--- config.mk ---
export PLATFORM = asap7
export DESIGN_NAME = mem_stage
export DESIGN_NICKNAME = d
export VERILOG_FILES = /design/src/rtl/mem_stage_pkg.sv /design/src/rtl/mem_stage_dmem_handshake.sv /design/src/rtl/mem_stage.sv
export SDC_FILE = /design/constraint.sdc
export NUM_CORES = 1
export LEC_CHECK = 0
export BUFFER_PORTS_ARGS = -buffer_cell BUFx2_ASAP7_75t_R
export CAP_MARGIN = 10
export CORE_AREA = 3 3 12 12.2
export CORNER = TC
export CTS_BUF_LIST = BUFx8_ASAP7_75t_R
export DETAILED_ROUTE_END_ITERATION = 8
export DIE_AREA = 0 0 15 15.2
export PLACE_DENSITY = 0.78
export SYNTH_ARGS = -nofsm -noshare
export SYNTH_HDL_FRONTEND = slang
export SYNTH_SLANG_ARGS = --single-unit
--- constraint.sdc ---
# times in ps, capacitances in fF
create_clock -name clk -period 255 [get_ports clk]
set_input_delay 25.5 -clock clk [delete_from_list [all_inputs] [get_ports clk]]
set_output_delay 25.5 -clock clk [all_outputs]
set_load 2 [all_outputs]
--- src/rtl/mem_stage_pkg.sv ---
// Shared pipeline definitions for the memory stage: EX/MEM and MEM/WB field
// positions, handshake FSM encoding and the aborted-load data value.
package mem_stage_pkg;

  localparam int EXMEM_W        = 38;
  localparam int MEMWB_W        = 21;

  localparam int EXMEM_ADDR_HI  = 37;
  localparam int EXMEM_ADDR_LO  = 22;
  localparam int EXMEM_MEMW     = 21;
  localparam int EXMEM_WDATA_HI = 20;
  localparam int EXMEM_WDATA_LO = 5;
  localparam int EXMEM_WB       = 4;
  localparam int EXMEM_DEST_HI  = 3;
  localparam int EXMEM_DEST_LO  = 1;
  localparam int EXMEM_LOAD     = 0;

  localparam int MEMWB_VAL_HI   = 20;
  localparam int MEMWB_VAL_LO   = 5;

  localparam logic [15:0] LOAD_ERR_DEFAULT = 16'hDEAD;

  typedef enum logic [1:0] {
    IDLE = 2'd0,
    WAIT = 2'd1,
    DONE = 2'd2
  } hs_state_t;

endpackage

--- src/rtl/mem_stage_dmem_handshake.sv ---
// Data-memory req/ack handshake: access FSM, captured load data and, when
// MEM_TIMEOUT_EN is defined, the request timeout with a sticky error flag.
module dmem_handshake
  import mem_stage_pkg::*;
#(
  parameter int          TIMEOUT_CYCLES = 255,
  parameter logic [15:0] LOAD_ERR_VALUE = LOAD_ERR_DEFAULT
) (
  input  logic        clk,
  input  logic        rst,
  input  logic        stall_in,
  input  logic        mem_op,
  input  logic        dmem_ack,
  input  logic [15:0] dmem_rdata,
  output logic        dmem_req,
  output logic        stall_out,
  output logic [15:0] load_data,
  output logic        mem_err
);

`ifdef MEM_TIMEOUT_EN
  localparam bit TMO_EN = 1'b1;
`else
  localparam bit TMO_EN = 1'b0;
`endif
  localparam int               CNT_W    = $clog2(TIMEOUT_CYCLES + 1);
  localparam logic [CNT_W-1:0] TMO_LAST = CNT_W'(TIMEOUT_CYCLES - 1);

  hs_state_t        state;
  logic [15:0]      cap;
  logic [CNT_W-1:0] cnt;
  logic             tmo_hit;
  logic             ack_eff;
  logic             live;
  logic [15:0]      rdata_eff;

  // A timeout stands in for the ack so the pipeline drains with error data.
  assign tmo_hit   = TMO_EN && (state == WAIT) && (cnt == TMO_LAST);
  assign ack_eff   = dmem_ack | tmo_hit;
  assign live      = mem_op & (state != DONE);
  assign rdata_eff = tmo_hit ? LOAD_ERR_VALUE : dmem_rdata;
  assign load_data = (live & ack_eff) ? rdata_eff : cap;

  // Reset gates the request and freeze so an in-flight access drops at once.
  assign stall_out = rst & live & ~ack_eff;
  assign dmem_req  = rst & (((state == IDLE) & mem_op) | ((state == WAIT) & ~tmo_hit));

  always_ff @(posedge clk or negedge rst) begin
    if (!rst) begin
      state <= IDLE;
      cap   <= '0;
    end else begin
      case (state)
        IDLE: if (mem_op) begin
          if (dmem_ack) begin
            cap   <= dmem_rdata;
            state <= stall_in ? DONE : IDLE;
          end else begin
            state <= WAIT;
          end
        end
        WAIT: if (ack_eff) begin
          cap   <= rdata_eff;
          state <= stall_in ? DONE : IDLE;
        end
        DONE: if (!stall_in) state <= IDLE;
        default: state <= IDLE;
      endcase
    end
  end

`ifdef MEM_TIMEOUT_EN
  always_ff @(posedge clk or negedge rst) begin
    if (!rst) begin
      cnt     <= '0;
      mem_err <= 1'b0;
    end else begin
      cnt <= (state == WAIT && !ack_eff) ? cnt + 1'b1 : '0;
      if (tmo_hit) mem_err <= 1'b1;
    end
  end
`else
  assign cnt     = '0;
  assign mem_err = 1'b0;
`endif

endmodule

--- src/rtl/mem_stage.sv ---
// Memory stage: slices the EX/MEM bus, drives the data-memory handshake and
// registers MEM/WB. Optional request timeout enabled by MEM_TIMEOUT_EN.
module mem_stage
  import mem_stage_pkg::*;
#(
  parameter int          TIMEOUT_CYCLES = 255,
  parameter logic [15:0] LOAD_ERR_VALUE = LOAD_ERR_DEFAULT
) (
  input  logic               clk,
  input  logic               rst,
  input  logic               stall_in,
  input  logic [EXMEM_W-1:0] pipline_reg_in,
  output logic [MEMWB_W-1:0] pipline_reg_out,
  output logic [15:0]        Mem_data,
  output logic [2:0]         mem_op_dest,
  output logic               stall_out,
  output logic               dmem_req,
  output logic               dmem_we,
  output logic [15:0]        dmem_addr,
  output logic [15:0]        dmem_wdata,
  input  logic [15:0]        dmem_rdata,
  input  logic               dmem_ack,
  output logic               mem_err
);

  logic [15:0] addr;
  logic        mem_op;
  logic        is_load;
  logic [15:0] load_data;
  logic [15:0] wb_val;

  assign addr    = pipline_reg_in[EXMEM_ADDR_HI:EXMEM_ADDR_LO];
  assign mem_op  = pipline_reg_in[EXMEM_MEMW] | pipline_reg_in[EXMEM_LOAD];
  // Both access bits set resolves to a store.
  assign is_load = pipline_reg_in[EXMEM_LOAD] & ~pipline_reg_in[EXMEM_MEMW];

  assign Mem_data    = addr;
  assign mem_op_dest = pipline_reg_in[EXMEM_WB] ? pipline_reg_in[EXMEM_DEST_HI:EXMEM_DEST_LO] : 3'b0;
  assign dmem_we     = pipline_reg_in[EXMEM_MEMW];
  assign dmem_addr   = addr;
  assign dmem_wdata  = pipline_reg_in[EXMEM_WDATA_HI:EXMEM_WDATA_LO];
  assign wb_val      = is_load ? load_data : addr;

  dmem_handshake #(
    .TIMEOUT_CYCLES (TIMEOUT_CYCLES),
    .LOAD_ERR_VALUE (LOAD_ERR_VALUE)
  ) u_hs (
    .clk        (clk),
    .rst        (rst),
    .stall_in   (stall_in),
    .mem_op     (mem_op),
    .dmem_ack   (dmem_ack),
    .dmem_rdata (dmem_rdata),
    .dmem_req   (dmem_req),
    .stall_out  (stall_out),
    .load_data  (load_data),
    .mem_err    (mem_err)
  );

  // MEM/WB boundary: external freeze wins over bubble insertion.
  always_ff @(posedge clk or negedge rst) begin
    if (!rst) begin
      pipline_reg_out <= '0;
    end else if (!stall_in) begin
      pipline_reg_out <= stall_out ? '0 : {wb_val, pipline_reg_in[EXMEM_WB:EXMEM_LOAD]};
    end
  end

endmodule

==> impl_metrics.env <==
export IMPL_status="finished, final reports clean"
export IMPL_finalPower_mw=0.504
export IMPL_fill_cells=439
export IMPL_cp_num_buf_inv=3
export IMPL_peakVddDrop_mv=3.58
export IMPL_crit_family="flip-flops"
export IMPL_p_leak_nw=31.3
export IMPL_fmax_mhz=4070
export IMPL_cts_sinks=39
export IMPL_multiInputGateArea_sq_um=17.0
export IMPL_holdPathStages=2
export IMPL_finalSetupViolCount=0
export IMPL_crit_path_max_incr_delay_ps=65
export IMPL_p_clk_share_pct=27.7
export IMPL_mostFrequentLayoutCell="BUFx2"
export IMPL_die_y_um=15.2
export IMPL_hp_start="dmem_rdata[12]"
export IMPL_maxCapViolations=0
export IMPL_cts_root_buffer_cell="BUFx8"
export IMPL_num_io_pins=134
export IMPL_grt_pass1_wl_um=1530
export IMPL_skew_ps=2.12
export IMPL_cp_start_kind="register"
export IMPL_numCtsBuffers=5
export IMPL_tightest_slew_ps=122
export IMPL_cp_end_kind="primary output"
export IMPL_wl_per_cell_um=2.30
export IMPL_synth_distinct_cells=25
export IMPL_antenna_left=0
export IMPL_htree_levels=2
export IMPL_powerDensity_mw_per_mm2=10700
export IMPL_cp_startpoint="u_hs.state[1]"
export IMPL_initial_core_util_pct=48.8
export IMPL_synthCells=291
export IMPL_row_count=33
export IMPL_grt_pass1_vias=2774
export IMPL_grt_ovfl_total=0
export IMPL_die_x_um=15
export IMPL_route_detailed_drc=0
export IMPL_relSlewSlack_pct=61.8
export IMPL_fin_tns_setup_ps=0
export IMPL_slowest_stage="DFFASRHQNx1"
export IMPL_drt_iter0_drc=72
export IMPL_drtPass1Iterations=4
export IMPL_path_depth=5
export IMPL_clock_path_buffers=2
export IMPL_worstPathRequired_ps=230
export IMPL_vias=2829
export IMPL_grt_setup_unrepaired="false"
export IMPL_crit_chain="INVx2 -> AND2x6 -> OR2x6 -> INVx1 -> BUFx2"
export IMPL_p_sw_share_pct=32.9
export IMPL_worstHoldPathType="input pin to register"
export IMPL_combinationalPowerShare_pct=35.6
export IMPL_hold_violations=0
export IMPL_r2r_start="u_hs.state[1]"
export IMPL_path_clk_slew_ps=16
export IMPL_drive_gt1_share_pct=58.4
export IMPL_r2r_cells=6
export IMPL_critical_path_class="register to primary output"
export IMPL_fin_crit_ps=246
export IMPL_slew_viol_final=0
export IMPL_core_area_sq_um=79.9
export IMPL_diodes=0
export IMPL_register_area_sq_um=14.8
export IMPL_area_delta_synth_final_pct=21.0
export IMPL_final_cell_mix="106 x BUFx2, 53 x AND2x2, 40 x INVx1"
export IMPL_intPower_mw=0.338
export IMPL_grt_util_all_layers_pct=5.34
export IMPL_fin_crit_sh_pct=96.4
export IMPL_avgSynthCellArea_sq_um=0.134
export IMPL_portBuffers=100
export IMPL_p_seq_share_pct=36.7
export IMPL_viasPerCell=6.27
export IMPL_dp_hpwl_um=858
export IMPL_netlist_area_sq_um=38.9
export IMPL_grt_start_max_net_pins=41
export IMPL_gp_congestion=0.555
export IMPL_wirelength_um=1040
export IMPL_dieArea_sq_um=228
export IMPL_yosysSeqAreaShare_pct=38.0
export IMPL_ys_ff_latch=39
export IMPL_crit_fanout=19
export IMPL_yosys_warnings=1
export IMPL_cp_arrival_ps=220
export IMPL_fin_nets=442
export IMPL_cts_tree="done"
export IMPL_p_sw_mw=0.166
export IMPL_clock_latency_ps=48
==> layer usage <==
layer | routed length [um] | share of wire (%) | track usage, %
M7 | 0 | 0 | 0
M6 | 0 | 0 | 0.0786
M5 | 139 | 13 | 4.03
M4 | 131 | 13 | 2.55
M3 | 454 | 44 | 10.3
M2 | 312 | 30 | 9.45
==> what timing repair did <==
item,4_1_cts,5_1_grt
resized for setup,2,1
setup buffers,3,0
endpoints found under the setup margin,1,1
hold endpoints to repair,5,1
hold buffers,5,1
==> metrics by stage <==
stage | cells | hold WS (ps) | utilization, % | setup WS, ps | instance area, sq um
2_1_floorplan | 329 | 4.34 | - | 29.9 | 40.6
3_3_place_gp | 434 | 51.0 | 56.6 | 26.3 | 45.2
3_5_place_dp | 434 | 51.0 | 56.6 | 22.9 | 45.2
4_1_cts | 450 | 0.584 | 58.8 | 6.12 | 47.0
5_1_grt | 451 | 0.0564 | 59.0 | 3.42 | 47.1
6_report | 451 | 1.10 | 59.0 | 9.15 | 47.1
==> area by class of cell <==
| type | instances | area share (%) |
|---|---|---|
| clock buffers | 5 | 1.86 |
| clock inverters | 3 | 0.495 |
| inverters | 43 | 4.12 |
| multi-input cells | 140 | 36.0 |
| flip-flops and latches | 39 | 31.4 |
| well taps | 66 | 4.08 |
| tie cells | 40 | 3.71 |
| repair buffers | 115 | 18.3 |
==> worst paths after layout <==
check                                           to  slack (ps)
worst max-delay path                     stall_out           9
worst min-delay path                  u_hs.cap[12]           1
worst max register to register        u_hs.cap[12]          16
worst min register to register  pipline_reg_out[0]          70
max in group asynchronous              u_hs.cap[5]         213
min in group asynchronous       pipline_reg_out[5]          12
==> flip-flops by register name (all words and copies together) (netlist names) <==
name,count
pipline_reg_out,21
u_hs.cap,16
u_hs.state,2
==> synth_stat cells <==
cell type / instances / area (sq um)
TIELOx1: 1 / 0.0437
AO21x2: 9 / 0.919
INVx2: 1 / 0.0583
TIEHIx1: 1 / 0.0437
OR2x2: 1 / 0.0875
INVx3: 1 / 0.0729
INVx1: 41 / 1.79
AO21x1: 10 / 0.875
AO22x1: 4 / 0.525
DFFASRHQNx1: 39 / 14.8
AND3x1: 2 / 0.175
OA22x2: 15 / 2.19
OA21x2: 2 / 0.204
BUFx3: 2 / 0.175
OR3x1: 2 / 0.175
AOI211x1: 2 / 0.350
NAND2x1: 6 / 0.525
AND2x4: 1 / 0.146
AO221x1: 15 / 2.19
NOR2x2: 1 / 0.146
OA211x2: 2 / 0.233
BUFx2: 60 / 4.37
AND2x2: 53 / 4.64
AO31x2: 15 / 3.50
BUFx6f: 5 / 0.729
==> power groups by stage <==
stage                     registers [mW]  clock network, mW  logic, mW
after floorplan                    0.187                  0      0.140
after global placement             0.189                  0      0.174
after detailed placement           0.189                  0      0.176
after CTS                          0.185              0.140      0.181
after global routing               0.186              0.146      0.190
final                              0.185              0.140      0.180
==> logic make-up (layout without fill, tap and decap cells) <==
group,count (synthesis),in the layout,synth area share (%)
buffers and inverters,110,166,18.5
AOI/OAI and AO/OA,74,74,28.2
and+or+nand+nor,66,66,15.1
DFF,39,39,38.0
other,2,40,0.225
Power figures use the tool's default switching activity.
